==> src/rtl/i2c_pkg.sv <==
// rtl/i2c_pkg.sv - shared types and defaults for the I2C register controller
//
// Purpose: holds the controller state enum and the default register-file
// geometry used by i2c_reg_ctrl and i2c_reg_ptr.
// Ports: none (package).
// Build option: I2C_REG_AUTO_INC_EN (see i2c_reg_ctrl.sv).
package i2c_pkg;

  localparam int NUM_REGS_DEFAULT = 16;
  localparam int REG_AW_DEFAULT   = 4;

  typedef enum logic [1:0] {
    ST_IDLE  = 2'd0,
    ST_PTR   = 2'd1,
    ST_WRITE = 2'd2,
    ST_READ  = 2'd3
  } state_e;

endpackage

==> src/rtl/i2c_reg_ptr.sv <==
// rtl/i2c_reg_ptr.sv - register pointer with load, increment and wrap
//
// Purpose: holds the register pointer. A load takes priority over an
// increment; the increment wraps naturally because the register count is a
// power of two and the pointer is exactly REG_AW bits wide.
// Ports:
//   clk, reset  - clock, synchronous active-high reset (pointer -> 0)
//   load        - load load_val into the pointer
//   load_val    - value to load
//   inc         - advance the pointer by one, modulo 2**REG_AW
//   ptr         - current pointer
module i2c_reg_ptr #(
  parameter int REG_AW = 4
) (
  input  logic              clk,
  input  logic              reset,
  input  logic              load,
  input  logic [REG_AW-1:0] load_val,
  input  logic              inc,
  output logic [REG_AW-1:0] ptr
);

  logic [REG_AW-1:0] ptr_q;
  logic [REG_AW-1:0] ptr_d;

  always_comb begin
    ptr_d = ptr_q;
    if (load) begin
      ptr_d = load_val;
    end else if (inc) begin
      ptr_d = ptr_q + REG_AW'(1);
    end
  end

  always_ff @(posedge clk) begin
    if (reset) begin
      ptr_q <= '0;
    end else begin
      ptr_q <= ptr_d;
    end
  end

  assign ptr = ptr_q;

endmodule

==> src/rtl/i2c_reg_ctrl.sv <==
// rtl/i2c_reg_ctrl.sv - I2C slave register-access controller
//
// Purpose: turns byte-level I2C slave events into register-file accesses.
// A host write sets the pointer with its first data byte, then each further
// byte is written to the pointed register. A host read streams the pointed
// register out on tx_data.
// Build option: I2C_REG_AUTO_INC_EN - when defined the pointer advances after
// every register write and every tx_req in READ; otherwise it only changes
// on a pointer load or reset.
// Ports:
//   clk, reset           - clock, synchronous active-high reset
//   bus_start, bus_stop  - START/repeated START and STOP pulses
//   rw                   - direction with bus_start (1 = host reads)
//   rx_valid, rx_data    - received data byte
//   tx_req               - peripheral consumed tx_data
//   tx_data              - byte offered for host reads
//   reg_addr             - register address (the pointer)
//   reg_wdata, reg_wr    - register write data and strobe
//   reg_rdata            - register read data (combinational from reg_addr)
//   err_clr, err         - sticky protocol error flag and its clear
//   busy                 - controller not idle
module i2c_reg_ctrl
  import i2c_pkg::*;
#(
  parameter int NUM_REGS = NUM_REGS_DEFAULT,
  parameter int REG_AW   = REG_AW_DEFAULT
) (
  input  logic              clk,
  input  logic              reset,
  input  logic              bus_start,
  input  logic              bus_stop,
  input  logic              rw,
  input  logic              rx_valid,
  input  logic [7:0]        rx_data,
  input  logic              tx_req,
  output logic [7:0]        tx_data,
  output logic [REG_AW-1:0] reg_addr,
  output logic [7:0]        reg_wdata,
  output logic              reg_wr,
  input  logic [7:0]        reg_rdata,
  input  logic              err_clr,
  output logic              err,
  output logic              busy
);

  state_e      state_q, state_d;
  logic [7:0]  tx_data_q, tx_data_d;
  logic [7:0]  reg_wdata_q, reg_wdata_d;
  logic        reg_wr_q, reg_wr_d;
  logic        err_q, err_d;
  logic        err_set;
  logic        ptr_load;
  logic        ptr_inc;
  logic [REG_AW-1:0] ptr;

  // Byte actions are decided from the current state first; START/STOP then
  // override only the state transition, so a byte arriving with a bus event
  // still completes.
  always_comb begin
    state_d     = state_q;
    tx_data_d   = tx_data_q;
    reg_wdata_d = reg_wdata_q;
    reg_wr_d    = 1'b0;
    err_set     = 1'b0;
    ptr_load    = 1'b0;

    case (state_q)
      ST_IDLE: begin
        if (rx_valid) err_set = 1'b1;
      end
      ST_PTR: begin
        if (rx_valid) begin
          ptr_load = 1'b1;
          state_d  = ST_WRITE;
          // Out-of-range pointer is flagged but the truncated value is kept.
          if (int'(rx_data) >= NUM_REGS) err_set = 1'b1;
        end
      end
      ST_WRITE: begin
        if (rx_valid) begin
          reg_wr_d    = 1'b1;
          reg_wdata_d = rx_data;
        end
      end
      ST_READ: begin
        tx_data_d = reg_rdata;
        if (rx_valid) err_set = 1'b1;
      end
      default: state_d = ST_IDLE;
    endcase

    if (tx_req && (state_q != ST_READ)) err_set = 1'b1;

    // START beats a coincident STOP (repeated START).
    if (bus_start) begin
      state_d = rw ? ST_READ : ST_PTR;
    end else if (bus_stop) begin
      state_d = ST_IDLE;
    end

    // A new error outranks a clear in the same cycle.
    err_d = err_set | (err_q & ~err_clr);
  end

  // The write pulse is visible one cycle after the byte; the pointer moves
  // at the end of that pulse so reg_addr is stable while reg_wr is high.
`ifdef I2C_REG_AUTO_INC_EN
  assign ptr_inc = reg_wr_q | ((state_q == ST_READ) & tx_req);
`else
  assign ptr_inc = 1'b0;
`endif

  i2c_reg_ptr #(
    .REG_AW(REG_AW)
  ) u_ptr (
    .clk      (clk),
    .reset    (reset),
    .load     (ptr_load),
    .load_val (rx_data[REG_AW-1:0]),
    .inc      (ptr_inc),
    .ptr      (ptr)
  );

  always_ff @(posedge clk) begin
    if (reset) begin
      state_q     <= ST_IDLE;
      tx_data_q   <= 8'h00;
      reg_wdata_q <= 8'h00;
      reg_wr_q    <= 1'b0;
      err_q       <= 1'b0;
    end else begin
      state_q     <= state_d;
      tx_data_q   <= tx_data_d;
      reg_wdata_q <= reg_wdata_d;
      reg_wr_q    <= reg_wr_d;
      err_q       <= err_d;
    end
  end

  // A reset arriving while a write pulse is pending suppresses that write.
  assign reg_wr    = reg_wr_q & ~reset;
  assign reg_wdata = reg_wdata_q;
  assign reg_addr  = ptr;
  assign tx_data   = tx_data_q;
  assign err       = err_q;
  assign busy      = (state_q != ST_IDLE);

endmodule

==> config.mk <==
export PLATFORM = asap7
export DESIGN_NAME = i2c_reg_ctrl
export DESIGN_NICKNAME = d
export VERILOG_FILES = /design/src/rtl/i2c_pkg.sv /design/src/rtl/i2c_reg_ptr.sv /design/src/rtl/i2c_reg_ctrl.sv
export SDC_FILE = /design/constraint.sdc
export NUM_CORES = 1
export LEC_CHECK = 0
export BUFFER_PORTS_ARGS = -buffer_cell BUFx2_ASAP7_75t_R
export CORE_ASPECT_RATIO = 1.2
export CORE_MARGIN = 2
export CORE_UTILIZATION = 55
export CORNER = WC
export CTS_CLUSTER_DIAMETER = 30
export DETAILED_ROUTE_END_ITERATION = 16
export PLACE_DENSITY = 0.93
export SETUP_SLACK_MARGIN = 20.0
export SYNTH_ARGS = -nofsm -noshare
export SYNTH_HDL_FRONTEND = slang
export SYNTH_HIERARCHICAL = 1
export SYNTH_MINIMUM_KEEP_SIZE = 0
export SYNTH_SLANG_ARGS = --single-unit
==> constraint.sdc <==
# times in ps, capacitances in fF
create_clock -name clk -period 660 [get_ports clk]
set_clock_uncertainty 5 [all_clocks]
set_input_delay 132 -clock clk [delete_from_list [all_inputs] [get_ports clk]]
set_output_delay 132 -clock clk [all_outputs]
set_load 2 [all_outputs]
==> results of run 1 <==
[stage by stage]
step                hold slack, ps  cells
global placement               109    220
CTS                           81.0    224
finish                        81.6    224
global route                  78.0    224
floorplan                      134    153
detailed placement             110    220
[where the power goes]
part           internal (uW)  switching, uW
clock network           4.24           10.4
logic                   6.11           5.72
registers               35.8           1.39
total                   46.2           17.5
[how the worst min path moves through the flow]
stage,start,to,slack (ps),depth (start not counted)
final,rw,state_q[1]$_SDFFE_PP0P_,82,2
after global routing,rw,state_q[1]$_SDFFE_PP0P_,78,2
after CTS,rw,state_q[1]$_SDFFE_PP0P_,81,2
after detailed placement,reg_wdata[0]$_SDFFE_PP0P_,reg_wdata[0]$_SDFFE_PP0P_,110,2
after global placement,reg_wdata[3]$_SDFFE_PP0P_,reg_wdata[3]$_SDFFE_PP0P_,109,2
after floorplan,err$_SDFF_PP0_,err$_SDFF_PP0_,134,3
[cell type report]
type	count	area (um^2)
tie	5	0.219
fill	169	11.6
clock buffer	3	0.219
multi-input combinational	68	7.32
tap	46	1.34
timing repair buffer	46	3.35
inverter	31	1.44
sequential	24	7.00
clock inverter	1	0.0729
[synth_stat cells (all sizes together), types with 2 or more instances]
master,n
INV,31
BUF,25
DFFHQN,24
OA211,18
NAND2,9
OR4,9
AND2,6
OR3,4
AND3,3
AO21,3
AO32,3
AO22,2
NOR2,2
OR2,2
[layout by cell type, fill, tap and decap left out, drive strengths merged]
cell type and count:
AND2 6, AND3 3, AND4 1, AO21 3, AO22 2, AO221 1, AO31 1, AO32 3
BUF 49, DFFHQN 24, INV 32, NAND2 9, NOR2 2, NOR3 1, OA21 1, OA211 18
OA31 1, OR2 2, OR3 4, OR4 9, TIELO 5, XNOR2 1
[layer usage]
layer  part of all wire (%)  vias to the layer above
M5                      5.6                        0
M2                       37                      654
M6                        0                        0
M4                       11                       23
M3                       46                       78
M1                        -                      530
M7                        0                        -
[cells by family (layout without fill, tap and decap cells)]
family	Yosys count	count (layout)
buffers and inverters	56	81
other	1	5
DFF	24	24
and+or+nand+nor	37	37
AOI/OAI and AO/OA	30	30
xor gates and xnor gates	1	1
[worst max-delay path, stage by stage, from the launching register on]
cell and delay (ps):
DFFHQNx1 143, NAND2x1 40, BUFx2 40
[sequential cells by signal, summed over array words and instances, names as in the netlist]
name	cells
tx_data	8
reg_wr_q	1
u_ptr/ptr	4
err	1
reg_wdata	8
state_q	2
==> results_dict.tcl, run 1 <==
set metrics [dict create \
    post_drt_wl_per_cell_um 1.66 \
    yosysWarnings 33 \
    r2r_slack_ps 286 \
    min_period_ps 435 \
    start_util_pct 57.6 \
    criticalPathCategory "reg2out" \
    yosysTopAreaCell "DFFHQNx1" \
    synth_comb_area_leader "buffers and inverters" \
    grt_busiest_layer "M2" \
    drive_above_1_share_pct 48.9 \
    ys_seq_area_share_pct 37.4 \
    tns_ps 0 \
    io_buffers 46 \
    gp_congestion 0.542 \
    max_cap_violations 0 \
    synthFlopType "DFFHQNx1" \
    cts_tree "done" \
    yosysTopAreaCellShare_pct 37.4 \
    cts_resized 0 \
    cp.arrival_ps 298 \
    worstRegToRegCells 4 \
    power_density_nw_per_um2 3050 \
    gr-total-overflow 0 \
    clock_latency_ps 74 \
    start_kind "register" \
    peakVddDrop_mv 1.87 \
    via_count 1285 \
    synthSimpleGateAreaFrac_pct 18.5 \
    async_flop_share_pct 0 \
    cp-end-kind "primary output" \
    dpl.hpwl_um 311 \
    leakage_uw 0.262 \
    cts_buffer_depth 2 \
    syn_area_per_cell_um2 0.126 \
    die_area_um2 96.9 \
    grt_start_max_net_pins 22 \
    reg2reg_to "u_ptr/ptr[3]$_SDFFE_PP0P_" \
    worst_slack_ps 225 \
    ioPinCount 47 \
    synth_xor_area_share_pct 0.857 \
    synthAdderAreaFrac_pct 0 \
    ctsHoldBuffers 0 \
    grt_pass1_wl_um 604 \
    wl_m3_um 171 \
    ant_nets 0 \
    syn_inst 149 \
    m4_usage_pct 2.67 \
    m2_length_um 138 \
    synth_cell_types 27 \
    fin_crit_sh_pct 65.8 \
    grt_pass1_vias 1274 \
    final_core_util_pct 64.5 \
    drt_first_pass_iters 4 \
    area_delta_synth_final_pct 12.0 \
    pre_cts_ws_ps 275 \
    ys_seq_elements 24 \
    grt_use_m2_pct 9.53 \
    slew_headroom_pct 48.7 \
    diodes 0 \
    wl_um 372 \
    status "finished clean" \
    cts-root-buf "BUFx2" \
    rsz0062_at_grt "false" \
    m3_usage_pct 8.69 \
    crit_path_end "busy" \
    grt.total_usage_pct 4.66 \
    fmaxAchievable_mhz 2300 \
    fp.coreArea_um2 32.5 \
    synth_area_leaders "DFFHQNx1 37%, OA211x2 11%, BUFx6f 6.2%" \
    die_w_um 9.33 \
    final_area_um2 21.0 \
    drcViolationCount 0 \
    rows 23 \
    placed_cell_area_um2 20.7 \
    dr_wl_m4_um 40 \
    crit_fanout 13 \
    die_h_um 10.4 \
    syn-cell-area_um2 18.7 \
    rr_startpoint "state_q[1]$_SDFFE_PP0P_" \
    nets 203 \
    drv_slew 0 \
    cts_buffers 3 \
    totalPowerFinal_uw 63.9 \
    synth_compound_area_share_pct 19.8 \
    cp-startpoint "state_q[1]$_SDFFE_PP0P_" \
    setup_viol_count_final 0 \
    via_per_inst 5.74 \
    drt_iter0_drc 54 \
    cts_htree_levels 1 \
    hold_class "in2reg" \
    finalHoldViolations 0 \
    tightest_slew_ps 164 \
    cp.required_ps 523 \
    cts_sinks 24 \
    path_clk_slew_ps 66 \
    cts_post_setup_buffers_inserted 0 \
]
No activity file was read; power rests on OpenSTA's default activity.
==> inputs of run 2 (changes only) <==
- CORE_UTILIZATION: 55 -> 51
- PLACE_DENSITY: 0.93 -> 0.88
- clock period: 660 -> 410 ps (I/O delays scaled with it)
==> results_dict.tcl, run 2 (synthesis gave the netlist of run 1 again) <==
set metrics [dict create \
    rr_startpoint "state_q[0]$_SDFFE_PP0P_" \
    slew_headroom_pct 64.4 \
    drive_above_1_share_pct 49.7 \
    worstRegToRegCells 5 \
    min-delay-start "rw" \
    grt_pass1_vias 1271 \
    grt.total_usage_pct 4.51 \
    slowest_stage "DFFHQNx1" \
    ant_nets 0 \
    dpl.hpwl_um 311 \
    peakVddDrop_mv 3.07 \
    ioPinCount 47 \
    cp_slowest_stage_delay_ps 119 \
    area_delta_synth_final_pct 13.4 \
    status "finished clean" \
    cp-end-kind "register" \
    crit_fanout 12 \
    cts-root-buf "BUFx2" \
    reg2reg_to "u_ptr/ptr[3]$_SDFFE_PP0P_" \
    drcViolationCount 0 \
    rsz0062_at_grt "false" \
    fp.coreArea_um2 33.9 \
    via_count 1277 \
    fin_crit_sh_pct 90.3 \
    setup_viol_count_final 0 \
    tns_ps 0 \
    r2r_slack_ps 40 \
    cp.required_ps 479 \
    io_buffers 46 \
    criticalPathCategory "reg2reg" \
    hold_class "in2reg" \
    start_kind "register" \
    mostFrequentLayoutCells "52 x BUFx2, 26 x INVx1, 24 x DFFHQNx1, 18 x OA211x2" \
    power_density_nw_per_um2 4930 \
    wl_um 378 \
    cp-startpoint "state_q[0]$_SDFFE_PP0P_" \
    fmaxAchievable_mhz 2700 \
    final_common_cell "BUFx2" \
    die_w_um 9.53 \
    gr-total-overflow 0 \
    cp.arrival_ps 439 \
    cts_sinks 24 \
    cts_tree "done" \
    drv_slew 0 \
    start_util_pct 55.3 \
    path_clk_slew_ps 61 \
    drt_first_pass_iters 2 \
    grt_start_max_net_pins 18 \
    post_drt_wl_per_cell_um 1.67 \
    tightest_slew_ps 114 \
    via_per_inst 5.63 \
    nets 206 \
    clock_latency_ps 72 \
    rows 23 \
    grt_pass1_wl_um 597 \
    leakage_uw 0.267 \
    hold_slack_ps 32.6 \
    drt_iter0_drc 47 \
    cp_cell_sequence "INVx3 -> AND3x1 -> NOR3x1 -> OA31x2 -> AO221x1" \
    cts_buffers 3 \
    cts_htree_levels 1 \
    cts_buffer_depth 2 \
    crit_path_end "u_ptr/ptr[3]$_SDFFE_PP0P_" \
    die_h_um 10.6 \
    finalHoldViolations 0 \
    die_area_um2 101 \
    gp_congestion 0.523 \
    min_period_ps 370 \
    max_cap_violations 0 \
    diodes 0 \
]
run 2: report_power, final:
part           switching, uW  leakage (uW)  total, uW  internal [uW]
clock                   15.8       0.00471       25.2           9.37
sequential              1.83        0.0633       59.5           57.7
combinational           9.69         0.199       20.0           10.1
total                   27.4         0.267        105           77.1
run 2: final cells by class:
type	instances	area [um^2]
clock buffer	4	0.335
inverter	31	1.44
fill	172	12.6
multi-input combinational	68	7.32
tie	5	0.219
timing repair buffer	49	3.57
sequential	24	7.00
tap	46	1.34
run 2: repair_timing:
action	CTS	global route
hold buffers	0	0
endpoints found under the setup margin	1	0
gates resized for setup	0	0
setup buffers	1	0
run 2: how the worst min path moves through the flow:
stage / to / depth (start not counted)
global route: state_q[0]$_SDFFE_PP0P_ / 2
floorplan: state_q[0]$_SDFFE_PP0P_ / 1
detailed placement: reg_wdata[5]$_SDFFE_PP0P_ / 2
global placement: reg_wdata[2]$_SDFFE_PP0P_ / 2
CTS: state_q[1]$_SDFFE_PP0P_ / 2
finish: state_q[1]$_SDFFE_PP0P_ / 2
run 2: worst max-delay path: cells and delay by family, from the launching register on:
kind	cells	cell delay, ps
flops	1	119
buf+inv	1	42
compound gates	2	93
simple gates	2	112
run 2: metal layers:
| metal | up-vias | track usage [%] | share of wire [%] | wire (um) |
|---|---|---|---|---|
| M1 | 536 | - | - | - |
| M2 | 632 | 8.53 | 34 | 129 |
| M3 | 88 | 8.61 | 46 | 172 |
| M4 | 21 | 2.95 | 14 | 53 |
| M5 | 0 | 2.03 | 6.1 | 23 |
| M6 | 0 | 0 | 0 | 0 |
| M7 | - | 0 | 0 | 0 |
run 2: through the flow:
stage	setup slack [ps]	power, uW	instances	util (%)	instance area, um^2
2_1_floorplan	58.4	78.0	153	-	18.9
5_1_grt	26.6	108	227	62.7	21.2
3_3_place_gp	61.1	81.3	222	61.5	20.8
6_report	39.8	105	227	62.7	21.2
4_1_cts	38.0	105	227	62.7	21.2
3_5_place_dp	48.0	81.7	222	61.5	20.8
==> inputs of run 3 (changes only) <==
- CORE_UTILIZATION: 51 -> 55
- PLACE_DENSITY: 0.88 -> 0.93
- clock period: 410 -> 450 ps (I/O delays scaled with it)
==> results_dict.tcl, run 3 (synthesis gave the netlist of run 1 again) <==
set metrics [dict create \
    status "finished clean" \
    cp-end-kind "primary output" \
    power_density_nw_per_um2 4540 \
    grt.total_usage_pct 4.82 \
    gp_congestion 0.553 \
    criticalPathCategory "reg2out" \
    drt_first_pass_iters 3 \
    slew_headroom_pct 55.9 \
    gr-total-overflow 0 \
    cts_buffer_depth 2 \
    start_kind "register" \
    cts_resized 0 \
    mostFrequentLayoutCells "50 x BUFx2, 26 x INVx1, 24 x DFFHQNx1, 18 x OA211x2" \
    tns_ps 0 \
    final_common_cell "BUFx2" \
    drive_above_1_share_pct 49.2 \
    fin_crit_sh_pct 87.6 \
    via_per_inst 5.82 \
    cts_buffers 3 \
    rows 23 \
    reg2reg_to "u_ptr/ptr[3]$_SDFFE_PP0P_" \
    placed_cell_area_um2 20.7 \
    wl_um 390 \
    cp.required_ps 355 \
    cts_sinks 24 \
    leakage_uw 0.264 \
    rsz0062_at_grt "false" \
    max_cap_violations 0 \
    fp.coreArea_um2 32.5 \
    cts_tree "done" \
    min_period_ps 394 \
    cts-root-buf "BUFx2" \
    io_buffers 46 \
    post_drt_wl_per_cell_um 1.73 \
    fmaxAchievable_mhz 2540 \
    drt_iter0_drc 29 \
    die_area_um2 96.9 \
    via_count 1310 \
    area_delta_synth_final_pct 12.6 \
    worstRegToRegCells 4 \
    cts_post_setup_buffers_inserted 0 \
    finalHoldViolations 0 \
    grt_pass1_wl_um 619 \
    peakVddDrop_mv 2.75 \
    final_area_um2 21.1 \
    drv_slew 0 \
    diodes 0 \
    die_w_um 9.33 \
    ioPinCount 47 \
    drcViolationCount 0 \
    grt_start_max_net_pins 18 \
    grt_pass1_vias 1328 \
    crit_path_end "busy" \
    die_h_um 10.4 \
    ant_nets 0 \
    tightest_slew_ps 141 \
    cts_htree_levels 1 \
    nets 204 \
    rr_startpoint "state_q[1]$_SDFFE_PP0P_" \
    setup_viol_count_final 0 \
    hold_class "in2reg" \
    r2r_slack_ps 76 \
    cp-startpoint "state_q[1]$_SDFFE_PP0P_" \
    dpl.hpwl_um 323 \
    clock_latency_ps 73 \
    crit_fanout 13 \
    ctsHoldBuffers 0 \
    path_clk_slew_ps 63 \
    cp.arrival_ps 299 \
    start_util_pct 57.6 \
]
## run 3: cell types whose count changed in the layout (fill, tap and decap cells not counted), sizes merged
cell | before | now
BUF | 53 | 51
## run 3: layout make-up
type                    instances  area, um^2
clock buffers                   4       0.335
fillers                       156        11.4
inverters                      31        1.44
multi-input cells              68        7.32
flip-flops and latches         24        7.00
well taps                      46        1.34
tie cells                       5       0.219
repair buffers                 47        3.43
## run 3: per-layer routing
layer	wire length, um	vias up	GRT usage (%)
M7	0	-	0
M6	0	0	0
M5	19	0	1.78
M4	42	25	2.67
M3	187	82	9.68
M2	140	671	9.36
M1	-	532	-
## run 3: power by group
group	leakage [uW]	internal [uW]	switching (uW)
registers	0.0633	52.5	2.07
clock network	0.00471	8.54	14.7
logic	0.196	9.03	8.50
total	0.264	70.1	25.3
## run 3: critical path: stages (launching register included)
cell and delay [ps]:
DFFHQNx1 143, NAND2x1 41, BUFx2 41
## run 3: how the worst min path moves through the flow
stage,startpoint,to,cells past startpoint
CTS,rw,state_q[1]$_SDFFE_PP0P_,2
global placement,reg_wdata[3]$_SDFFE_PP0P_,reg_wdata[3]$_SDFFE_PP0P_,2
detailed placement,reg_wdata[2]$_SDFFE_PP0P_,reg_wdata[2]$_SDFFE_PP0P_,2
global route,rw,state_q[1]$_SDFFE_PP0P_,2
floorplan,bus_start,state_q[0]$_SDFFE_PP0P_,1
finish,rw,state_q[1]$_SDFFE_PP0P_,2
## run 3: through the flow
stage	cells	hold slack, ps	total power (uW)	worst slack (ps)	util, %
2_1_floorplan	153	102	71.0	98.4	-
3_3_place_gp	221	109	73.9	98.9	63.8
3_5_place_dp	221	109	74.5	89.5	63.8
4_1_cts	225	39.3	96.0	55.7	64.8
5_1_grt	225	35.7	98.3	43.8	64.8
6_report	225	38.9	95.6	55.7	64.8
